[src/rtl/puzzle_state_queue.sv]
// rtl/puzzle_state_queue.sv - BFS work queue over a 256 x 28-bit single-port puzzle-state memory
// Optional PUZZLE_QUEUE_BYPASS_EN loads a push straight into the output register when the queue is empty.
module puzzle_state_queue #(
  parameter int DATA_W = 28,
  parameter int ADDR_W = 8
) (
  input  logic              clk,
  input  logic              rst,
  input  logic              push_valid,
  output logic              push_ready,
  input  logic [DATA_W-1:0] push_data,
  output logic              pop_valid,
  input  logic              pop_ready,
  output logic [DATA_W-1:0] pop_data,
  output logic [ADDR_W+1:0] level,
  output logic [DATA_W-1:0] mem_addr,
  output logic              mem_we,
  output logic [DATA_W-1:0] mem_wdata,
  input  logic [DATA_W-1:0] mem_rdata
);

  localparam logic [ADDR_W:0]   DEPTH_C = {1'b1, {ADDR_W{1'b0}}};
  localparam logic [ADDR_W:0]   CNT_ONE = {{ADDR_W{1'b0}}, 1'b1};
  localparam logic [ADDR_W-1:0] PTR_ONE = {{(ADDR_W-1){1'b0}}, 1'b1};

  logic [ADDR_W-1:0] head_q, head_d;
  logic [ADDR_W-1:0] tail_q, tail_d;
  logic [ADDR_W:0]   mem_count_q, mem_count_d;
  logic              pop_valid_q, pop_valid_d;
  logic [DATA_W-1:0] pop_data_q, pop_data_d;

  logic drain, rd, wr, bypass;

  always_ff @(posedge clk or posedge rst) begin
    if (rst) begin
      head_q      <= '0;
      tail_q      <= '0;
      mem_count_q <= '0;
      pop_valid_q <= 1'b0;
      pop_data_q  <= '0;
    end else begin
      head_q      <= head_d;
      tail_q      <= tail_d;
      mem_count_q <= mem_count_d;
      pop_valid_q <= pop_valid_d;
      pop_data_q  <= pop_data_d;
    end
  end

  // Reads win the single port; pushes wait while the output register can be refilled.
  always_comb begin
    drain = !pop_valid_q || pop_ready;
    rd    = (mem_count_q != '0) && drain;
`ifdef PUZZLE_QUEUE_BYPASS_EN
    bypass = (mem_count_q == '0) && drain && push_valid;
`else
    bypass = 1'b0;
`endif
    push_ready = ((mem_count_q != DEPTH_C) && !rd) || bypass;
    wr         = push_valid && push_ready && !bypass;
  end

  always_comb begin
    head_d      = head_q;
    tail_d      = tail_q;
    mem_count_d = mem_count_q;
    pop_valid_d = pop_valid_q;
    pop_data_d  = pop_data_q;
    if (rd) begin
      pop_data_d  = mem_rdata;
      pop_valid_d = 1'b1;
      head_d      = head_q + PTR_ONE;
      mem_count_d = mem_count_q - CNT_ONE;
    end else if (bypass) begin
      pop_data_d  = push_data;
      pop_valid_d = 1'b1;
    end else if (pop_ready && pop_valid_q) begin
      pop_valid_d = 1'b0;
    end
    if (wr) begin
      tail_d      = tail_q + PTR_ONE;
      mem_count_d = mem_count_q + CNT_ONE;
    end
  end

  always_comb begin
    pop_valid = pop_valid_q;
    pop_data  = pop_data_q;
    level     = {1'b0, mem_count_q} + {{(ADDR_W+1){1'b0}}, pop_valid_q};
    mem_addr  = {{(DATA_W-ADDR_W){1'b0}}, (rd ? head_q : tail_q)};
    mem_we    = wr && !rst;
    mem_wdata = push_data;
  end

endmodule
[config.mk]
export PLATFORM = asap7
export DESIGN_NAME = puzzle_state_queue
export DESIGN_NICKNAME = d
export VERILOG_FILES = /design/src/rtl/puzzle_state_queue.sv
export SDC_FILE = /design/constraint.sdc
export NUM_CORES = 1
export LEC_CHECK = 0
export ABC_AREA = 0
export BUFFER_PORTS_ARGS = -buffer_cell BUFx2_ASAP7_75t_R
export CAP_MARGIN = 30
export CORE_MARGIN = 1
export CORE_UTILIZATION = 44
export CORNER = TC
export DETAILED_ROUTE_END_ITERATION = 8
export GPL_TIMING_DRIVEN = 0
export PLACE_DENSITY = 0.75
export SLEW_MARGIN = 30
export SYNTH_ARGS = -nofsm -noshare
export SYNTH_HDL_FRONTEND = slang
export SYNTH_SLANG_ARGS = --single-unit
[constraint.sdc]
# times in ps, capacitances in fF
create_clock -name clk -period 390 [get_ports clk]
set_input_delay 58.5 -clock clk [delete_from_list [all_inputs] [get_ports clk]]
set_output_delay 58.5 -clock clk [all_outputs]
set_load 1 [all_outputs]
==> impl_metrics.csv, run 1 <==
group,metric,value,unit
routing,wl_per_cell,1.60,um
place,place_area,58.8,sq um
floorplan,core,101,sq um
yosys,ys_seq_area_share,45.4,%
routing,drt_iter0_markers,71,
cells_and_area,design_area,61.2,sq um
clock_network,clock_sinks,54,
critical_path,end_kind,"output pin",
routing,drtAntennaViolNets,0,
yosys,yosysTopAreaCell,"DFFASRHQNx1",
global_route,grt_pass1_vias,3462,
clock_network,cts-root-buf,"BUFx2",
critical_path,worstPathMaxFanout,4,
yosys,ys_ff_latch,54,
sta,rsz0062_at_grt,"true",
clock_network,cts_buffers,5,
sta,period_minus_slack,412,ps
sta,skew,7.49,ps
cells_and_area,fin_nets,591,
critical_path,cp.arrival,354,ps
clock_network,clock_path_buffers,2,
global_route,m4_usage,3.44,%
yosys,ys_warn_count,1,
run,drv_cap,0,
power,comb_power_share,50.4,%
run_status,violations,"negative setup slack",
sta,hold_violations,0,
power,p_per_area,10800,nW/um^2
sta,slew_viol_final,0,
yosys,syn_area,45.1,sq um
place,port_buffers,108,
place,dp.final_hpwl,754,um
cells_and_area,multi_input_area,18.0,sq um
run_status,status,"finished, violations left",
power,power_frac_seq,38.5,%
sta,finalSetupViolCount,8,
clock_network,insertion_delay,60,ps
yosys,synthArstFlopShare,100,%
power,intPower,431,uW
critical_path,crit_path_start_kind,"flop",
yosys,synth_area_leaders,"DFFASRHQNx1, BUFx2, OA21x2",
global_route,grt_pass1_wl,1550,um
sta,fmax,2.43,GHz
yosys,netlist.area_leader.share,45.4,%
yosys,synthCells,321,
yosys,ys.flop_type,"DFFASRHQNx1",
worst_hold_path,holdCritPathClass,"in -> reg",
yosys,synth_cell_types,28,
cells_and_area,area_growth,35.7,%
floorplan,dieArea,147,sq um
power,leakage,0.0452,uW
critical_path,r2r_setup_slack,-16,ps
global_route,overflow,0,
clock_network,htreeDepth,2,
routing,drc,0,
power,pwr-share-clk,11.1,%
global_route,grt_max_degree,24,
global_route,m2_usage,16.1,%
routing,via_per_inst,5.69,
power,ir_worst_vdd,3.44,mV
global_route,grt-busiest-layer,"M3",
cells_and_area,drive_gt1_share,59.0,%
cells_and_area,layout.area.seq,20.5,sq um
sta,finalCritPeriodShare,106,%
routing,drt-total-wl,965,um
cells_and_area,nFillCells,562,
clock_network,cts_tree,"built",
routing,first_pass_iters,2,
power,switching_power,230,uW
floorplan,die_w,12.1,um
sta,relSlewSlack,75.3,%
critical_path,cp.required,332,ps
sta,tightest_slew,79.2,ps
worst_hold_path,hold_depth,2,
floorplan,ios,157,
sta,worst_slack,-22.0,ps
floorplan,rows,37,
routing,dr_total_vias,3434,
yosys,syn_area_per_cell,0.141,sq um
global_route,use_m3,16.1,%
clock_network,clk_pin_slew,49,ps
place,gp_congestion,0.512,
cells_and_area,antennaDiodeCount,0,
power,swShare,34.8,%
global_route,grt.total_usage,8.01,%
critical_path,worst-setup-path-type,"reg -> out",
floorplan,die_y,12.1,um
floorplan,start_util,44.7,%
cells_and_area,final_core_util,60.7,%
critical_path,reg2regPathDepth,11,
## power groups by stage
stage	registers [uW]	logic [uW]	clock network, uW
floorplan	260	234	0
global placement	266	299	0
detailed placement	266	304	0
CTS	254	343	75.2
global route	259	350	79.9
finish	254	333	73.7
## layout make-up
class | count | share of cell area, %
clock buffer | 6 | 0.881
clock inverter | 1 | 0.119
tap | 74 | 3.53
tie | 74 | 5.29
multi-input combinational | 165 | 29.4
timing repair buffer | 135 | 17.4
buffer | 56 | 7.00
sequential | 54 | 33.4
inverter | 38 | 2.91
## placed cells by master, fill, tap and decap left out, types with 3 or more instances in the layout
master,Yosys,routed
AND5x1,3,3
INVx1,37,36
NOR2x1,4,4
BUFx2,58,165
BUFx12f,0,3
OR2x2,35,35
AOI21x1,11,11
TIEHIx1,1,54
AND4x1,4,3
OAI21x1,8,8
OR5x1,4,4
AO21x1,6,6
TIELOx1,1,20
OA21x2,32,32
AND2x2,18,18
XNOR2x2,8,8
XOR2x2,16,16
OR3x1,7,7
DFFASRHQNx1,54,54
BUFx3,0,27
## per-stage QoR
stage | hold slack (ps) | cells | setup TNS, ps | power, uW | setup WS [ps]
after floorplan | 55.2 | 393 | -112 | 494 | -41.7
after global placement | 66.3 | 575 | -298 | 565 | -72.9
after detailed placement | 67.0 | 577 | -318 | 570 | -78.8
after CTS | 0.361 | 604 | -137 | 672 | -29.8
after global routing | 4.49 | 603 | -200 | 689 | -31.3
final | 11.1 | 603 | -105 | 661 | -22.0
## sequential cells by signal (all words and copies together), names as in the netlist
signal / cells
head_q: 8
mem_count_q: 9
pop_data: 28
pop_valid: 1
tail_q: 8
## final timing paths
check / endpoint / start
hold reg to reg: pop_data[19]$_DFFE_PP0P_ / pop_data[19]$_DFFE_PP0P_
setup / recovery: level[8] / mem_count_q[0]$_DFFE_PP0P_
hold / removal: pop_data[6]$_DFFE_PP0P_ / mem_rdata[6]
setup reg to reg: mem_count_q[3]$_DFFE_PP0P_ / mem_count_q[0]$_DFFE_PP0P_
max in group asynchronous: pop_data[18]$_DFFE_PP0P_ / rst
min in group asynchronous: pop_data[10]$_DFFE_PP0P_ / rst
## worst max-delay path, cell delays in order, from the launching register on
cell and delay, ps:
DFFASRHQNx1 80, OR3x1 41, OR2x2 28, OR3x1 32, OR3x1 34, OR2x2 27, XOR2x2 33, BUFx3 17
## kinds of logic after synthesis
kind of cell / Yosys count / synth area share, %
buf+inv: 100 / 14.5
simple gates: 79 / 16.2
compound gates: 60 / 14.3
flops: 54 / 45.4
xor+xnor: 24 / 8.53
fa+ha+maj: 2 / 0.905
other cells: 2 / 0.194
## timing repair
item / CTS / global route
hold buffers: 0 / 2
setup endpoints to repair: 19 / 19
setup buffers: 21 / 2
endpoints found under the hold margin: 0 / 2
pin swaps: 11 / 11
resized for setup: 11 / 3
## synthesized netlist by cell type (2+ instances only)
cell and number:
XNOR2x2 8, DFFASRHQNx1 54, BUFx2 58, AND5x1 3, AND2x2 18, AOI21x1 11, NOR2x1 4, OAI21x1 8
OR3x1 7, FAx1 2, AO21x1 6, OA21x2 32, BUFx6f 4, XOR2x2 16, INVx1 37, OR2x2 35
AND4x1 4, OR5x1 4
## metal layers
metal / part of all wire [%] / wire length [um] / up-vias
M7: 0 / 0 / -
M2: 32 / 313 / 1779
M6: 0 / 0 / 0
M1: - / - / 1303
M4: 13 / 123 / 94
M5: 7.9 / 76 / 0
M3: 47 / 451 / 258
(Power assumes the default switching activity.)
==> run 2, diff against run 1 <==
--- a/config.mk
+++ b/config.mk
@@ -13,7 +13,8 @@
 export CORNER = TC
 export DETAILED_ROUTE_END_ITERATION = 8
 export GPL_TIMING_DRIVEN = 0
-export PLACE_DENSITY = 0.75
+export PLACE_DENSITY = 0.86
+export SKIP_CTS_REPAIR_TIMING = 1
 export SLEW_MARGIN = 30
 export SYNTH_ARGS = -nofsm -noshare
 export SYNTH_HDL_FRONTEND = slang
==> impl_metrics.csv, run 2 (synthesis gave the netlist of run 1 again) <==
group,metric,value,unit
power,p_per_area,11000,nW/um^2
sta,period_minus_slack,442,ps
global_route,grt_pass1_vias,3319,
critical_path,cpLargestDelayFamily,"simple AND/OR/NAND/NOR gates",
power,power_frac_seq,36.5,%
routing,dr_total_vias,3485,
sta,relSlewSlack,74.4,%
routing,drc,0,
cells_and_area,final_core_util,63.3,%
critical_path,cp.required,442,ps
power,swShare,34.0,%
floorplan,dieArea,147,sq um
floorplan,core,101,sq um
sta,slew_viol_final,0,
routing,drt-total-wl,978,um
critical_path,worst-setup-path-type,"reg -> reg",
cells_and_area,design_area,63.9,sq um
clock_network,htreeDepth,2,
sta,finalCritPeriodShare,113,%
clock_network,cts_tree,"built",
run_status,status,"finished, violations left",
worst_hold_path,holdCritPathClass,"in -> reg",
power,pwr-share-clk,10.7,%
power,leakage,0.0489,uW
cells_and_area,antennaDiodeCount,0,
global_route,grt.total_usage,7.60,%
critical_path,critPathMaxStageDelay,68,ps
cells_and_area,drive_gt1_share,60.6,%
critical_path,reg2regPathDepth,13,
place,port_buffers,108,
sta,hold_violations,0,
critical_path,cp.arrival,494,ps
routing,first_pass_iters,3,
floorplan,die_w,12.1,um
critical_path,end_kind,"flop",
clock_network,insertion_delay,61,ps
power,comb_power_share,52.8,%
cells_and_area,area_growth,41.6,%
cells_and_area,layout_common_cells,"BUFx2, DFFASRHQNx1, TIEHIx1, BUFx3, INVx1",
critical_path,cp.buffers_inverters,5,
sta,finalSetupViolCount,19,
global_route,grt_pass1_wl,1490,um
sta,tightest_slew,82.0,ps
critical_path,worstPathMaxFanout,6,
floorplan,rows,37,
power,switching_power,239,uW
place,pre_cts_ws,-71.4,ps
routing,drtAntennaViolNets,0,
floorplan,ios,157,
worst_hold_path,hold_depth,2,
routing,via_per_inst,5.58,
critical_path,crit_path_start_kind,"flop",
global_route,grt_max_degree,24,
critical_path,crit_chain,"BUFx6f > AND4x1 > AND3x4 > OA21x2 > BUFx6f > INVx8 > FAx1 > INVx1 > FAx1 > OR5x1 > INVx1 > AO21x1 > XNOR2x2",
critical_path,r2r_setup_slack,-52,ps
clock_network,cts_buffers,5,
cells_and_area,fin_nets,612,
critical_path,crit_cells,13,
global_route,overflow,0,
place,gp_congestion,0.521,
run,drv_cap,0,
clock_network,clk_pin_slew,51,ps
critical_path,critPathSlowestCell,"DFFASRHQNx1",
routing,wl_per_cell,1.56,um
sta,rsz0062_at_grt,"true",
power,ir_worst_vdd,3.58,mV
place,place_area,58.8,sq um
run_status,violations,"negative setup slack",
place,dp.final_hpwl,757,um
sta,worst_slack,-52.1,ps
sta,whs,10.8,ps
power,intPower,463,uW
cells_and_area,largest_reg_flops,28,
cells_and_area,layout_commonest_cell,"BUFx2",
floorplan,die_y,12.1,um
sta,skew,8.17,ps
clock_network,clock_path_buffers,2,
routing,drt_iter0_markers,33,
sta,fmax,2.26,GHz
floorplan,start_util,44.7,%
clock_network,clock_sinks,54,
clock_network,cts-root-buf,"BUFx2",
-- run 2: cell count changes in the layout (fill, tap and decap cells not counted), sizes merged --
| cell | delta |
|---|---|
| BUF | +21 |
| INV | +1 |
-- run 2: worst reg2reg max path: cells and delay by family, from the launching register on --
family                   cells  stage delay [ps]
AO/OA/AOI/OAI                2               43
AND/OR/NAND/NOR              3              108
buffers and inverters        5               92
adder cells (fa/ha/maj)      2               92
XOR/XNOR                     1               29
flip-flops                   1               68
-- run 2: cell type report --
cell class / count / area [sq um]
Fill cell: 515 / 37.0
Tap cell: 74 / 2.16
Timing Repair Buffer: 150 / 12.2
Inverter: 38 / 1.78
Clock inverter: 2 / 0.146
Clock buffer: 6 / 0.539
Sequential cell: 54 / 20.5
Tie cell: 74 / 3.24
Buffer: 62 / 5.13
Multi-Input combinational cell: 165 / 18.2
-- run 2: path summary, 6_finish.rpt --
kind                                            start                    endpoint
min in group asynchronous                         rst    pop_data[12]$_DFFE_PP0P_
max in group asynchronous                         rst       tail_q[0]$_DFFE_PP0P_
min reg2reg                  pop_data[20]$_DFFE_PP0P_    pop_data[20]$_DFFE_PP0P_
max                        mem_count_q[4]$_DFFE_PP0P_  mem_count_q[7]$_DFFE_PP0P_
min                                      mem_rdata[6]     pop_data[6]$_DFFE_PP0P_
max reg2reg                mem_count_q[4]$_DFFE_PP0P_  mem_count_q[7]$_DFFE_PP0P_
-- run 2: metrics by stage --
step                setup TNS [ps]  power (uW)  instances
floorplan                     -112         494        393
global placement              -279         564        575
detailed placement            -263         569        577
CTS                           -868         642        585
global route                  -583         731        625
finish                        -305         702        625
-- run 2: power by group through the flow --
stage	sequential (uW)	combinational (uW)	clock [uW]
final	256	371	75.0
after global placement	265	298	0
after CTS	261	304	77.4
after global routing	260	389	81.6
after detailed placement	266	303	0
after floorplan	260	234	0
-- run 2: layer usage --
metal,global-route usage (%),routed length (um),vias up
M7,0,0,-
M6,0,0,0
M5,3.36,67,0
M4,3.63,125,89
M3,14.9,473,260
M2,15.6,311,1790
M1,-,-,1346
==> run 3, diff against run 2 <==
--- a/config.mk
+++ b/config.mk
@@ -5,11 +5,11 @@
 export SDC_FILE = /design/constraint.sdc
 export NUM_CORES = 1
 export LEC_CHECK = 0
-export ABC_AREA = 0
+export ABC_AREA = 1
 export BUFFER_PORTS_ARGS = -buffer_cell BUFx2_ASAP7_75t_R
 export CAP_MARGIN = 30
 export CORE_MARGIN = 1
-export CORE_UTILIZATION = 44
+export CORE_UTILIZATION = 45
 export CORNER = TC
 export DETAILED_ROUTE_END_ITERATION = 8
 export GPL_TIMING_DRIVEN = 0
==> impl_metrics.csv, run 3 <==
group,metric,value,unit
critical_path,end_kind,"flop",
routing,first_pass_iters,2,
floorplan,start_util,45.6,%
floorplan,die_y,12.4,um
clock_network,clock_path_buffers,2,
global_route,overflow,0,
global_route,grt_pass1_wl,1590,um
yosys,netlist.area_leader.share,42.4,%
critical_path,worst-setup-path-type,"reg -> reg",
routing,dr_total_vias,3812,
critical_path,crit_start,"mem_count_q[5]$_DFFE_PP0P_",
routing,drtAntennaViolNets,0,
yosys,syn_area,48.3,sq um
sta,fmax,2.32,GHz
place,placed_cells,626,
cells_and_area,largest_reg_flops,28,
cells_and_area,final_core_util,63.8,%
clock_network,cts_buffers,5,
yosys,synth_most_common_cell,"INVx1",
yosys,synth_area_leaders,"DFFASRHQNx1, XOR2x2, BUFx2",
clock_network,clock_sinks,54,
cells_and_area,instances_no_fill,678,
global_route,grt_max_degree,23,
yosys,ys_seq_area_share,42.4,%
sta,tightest_slew,76.9,ps
cells_and_area,nFillCells,528,
floorplan,ios,157,
yosys,syn_area_per_cell,0.131,sq um
global_route,grt.total_usage,7.94,%
yosys,ys.flop_type,"DFFASRHQNx1",
routing,wl_per_cell,1.60,um
power,p_per_area,11800,nW/um^2
sta,worst_slack,-41.2,ps
run,drv_cap,0,
yosys,synth_common_cells,"INVx1, BUFx2, DFFASRHQNx1, AO21x1, AND3x1",
sta,finalCritPeriodShare,111,%
cells_and_area,layout_commonest_cell,"BUFx2",
yosys,synthCells,368,
routing,drt-total-wl,1090,um
cells_and_area,design_area,67.6,sq um
place,port_buffers,108,
power,leakage,0.0502,uW
sta,period_minus_slack,431,ps
critical_path,cp.required,437,ps
cells_and_area,fin_nets,663,
floorplan,dieArea,153,sq um
place,gp_congestion,0.563,
sta,skew,7.39,ps
worst_hold_path,holdCritPathClass,"in -> async",
yosys,ys_warn_count,1,
clock_network,cts-root-buf,"BUFx2",
sta,finalSetupViolCount,10,
critical_path,cp.arrival,478,ps
cells_and_area,area_growth,40.0,%
global_route,grt_pass1_vias,3605,
yosys,ys_ff_latch,54,
power,ir_worst_vdd,3.83,mV
yosys,synth_cell_types,28,
routing,via_per_inst,5.62,
cells_and_area,antennaDiodeCount,0,
clock_network,clk_pin_slew,49,ps
run_status,violations,"negative setup slack",
cells_and_area,layout_common_cells,"BUFx2, DFFASRHQNx1, TIEHIx1, INVx1, BUFx3",
critical_path,crit_path_start_kind,"flop",
routing,drt_iter0_markers,83,
run_status,status,"finished, violations left",
cells_and_area,drive_gt1_share,46.8,%
floorplan,die_w,12.4,um
routing,drc,0,
floorplan,core,106,sq um
clock_network,insertion_delay,59,ps
sta,hold_violations,0,
sta,slew_viol_final,0,
critical_path,rr_startpoint,"mem_count_q[5]$_DFFE_PP0P_",
sta,rsz0062_at_grt,"true",
place,place_area,62.1,sq um
yosys,synthArstFlopShare,100,%
power,p_total,800,uW
floorplan,rows,38,
sta,relSlewSlack,76.0,%
critical_path,worstPathMaxFanout,6,
yosys,yosysTopAreaCell,"DFFASRHQNx1",
clock_network,htreeDepth,2,
place,dp.final_hpwl,834,um
clock_network,cts_tree,"built",
run 3: changes by cell type in the layout (fill, tap and decap cells not counted), sizes merged, moves of 6 or more:
cell   previous run  this run
AND2             18        11
AND3              2        32
AO21              6        40
AOI21            11         5
INV              40        65
NAND2             1        21
NOR2              4        25
OA21             32         4
OR2              35         0
XNOR2             8         1
XOR2             16        32
run 3: cell type report:
type,count,area (sq um),share of cell area [%]
clock inverters,2,0.160,0.237
tie cells,74,3.24,4.79
multi-input cells,190,20.8,30.7
inverters,63,3.00,4.45
well taps,76,2.22,3.28
repair buffers,156,12.8,19.0
plain buffers,57,4.45,6.58
clock buffers,6,0.437,0.647
flip-flops and latches,54,20.5,30.3
run 3: worst max-delay path: stages, from the launching register on:
cell	delay (ps)
DFFASRHQNx1	91
AND2x4	34
NAND2x2	15
OAI21x1	14
AOI21x1	26
BUFx6f	28
INVx6	9
FAx1	29
INVx1	21
FAx1	24
INVx1	19
NAND2x1	18
NOR2x1	18
INVx1	15
NAND2x1	14
XOR2x1	27
AOI21x1	13
run 3: worst paths after layout:
| kind | end | slack, ps | cells past startpoint |
|---|---|---|---|
| max | mem_count_q[5]$_DFFE_PP0P_ | -41 | 16 |
| min | pop_data[19]$_DFFE_PP0P_ | 6 | 2 |
| max reg2reg | mem_count_q[5]$_DFFE_PP0P_ | -41 | 16 |
| min reg2reg | pop_data[14]$_DFFE_PP0P_ | 68 | 2 |
| max in group asynchronous | mem_count_q[2]$_DFFE_PP0P_ | 315 | 3 |
| min in group clk | pop_data[13]$_DFFE_PP0P_ | 22 | 3 |
run 3: kinds of logic (layout without fill, tap and decap cells):
group           count (synthesis)  after routing  synth area share [%]
buf+inv                       122            284                  15.0
simple gates                   93             93                  17.9
compound gates                 62             62                  12.5
flops                          54             54                  42.4
xor+xnor                       33             33                  11.1
fa+ha+maj                       2              2                 0.846
other cells                     2             74                 0.181
run 3: routing by layer:
metal | part of all wire (%) | wire, um | up-vias | GRT usage (%)
M5 | 7.2 | 78 | 0 | 3.45
M2 | 31 | 336 | 1966 | 16.2
M4 | 13 | 143 | 95 | 3.04
M3 | 49 | 529 | 284 | 16.3
M7 | 0 | 0 | - | 0
M6 | 0 | 0 | 0 | 0
M1 | - | - | 1467 | -
run 3: power by group:
part	total [uW]	internal, uW	switching [uW]
clock network	69.4	18.1	51.3
logic	470	253	217
registers	261	217	43.4
total	800	488	312
run 3: per-stage QoR:
stage / hold WS, ps / setup TNS (ps) / setup WS [ps]
floorplan: 68.4 / -105 / -49.4
global placement: 69.7 / -303 / -78.7
detailed placement: 70.0 / -315 / -83.9
CTS: 4.15 / -815 / -101
global route: 2.63 / -285 / -54.1
finish: 6.14 / -146 / -41.2
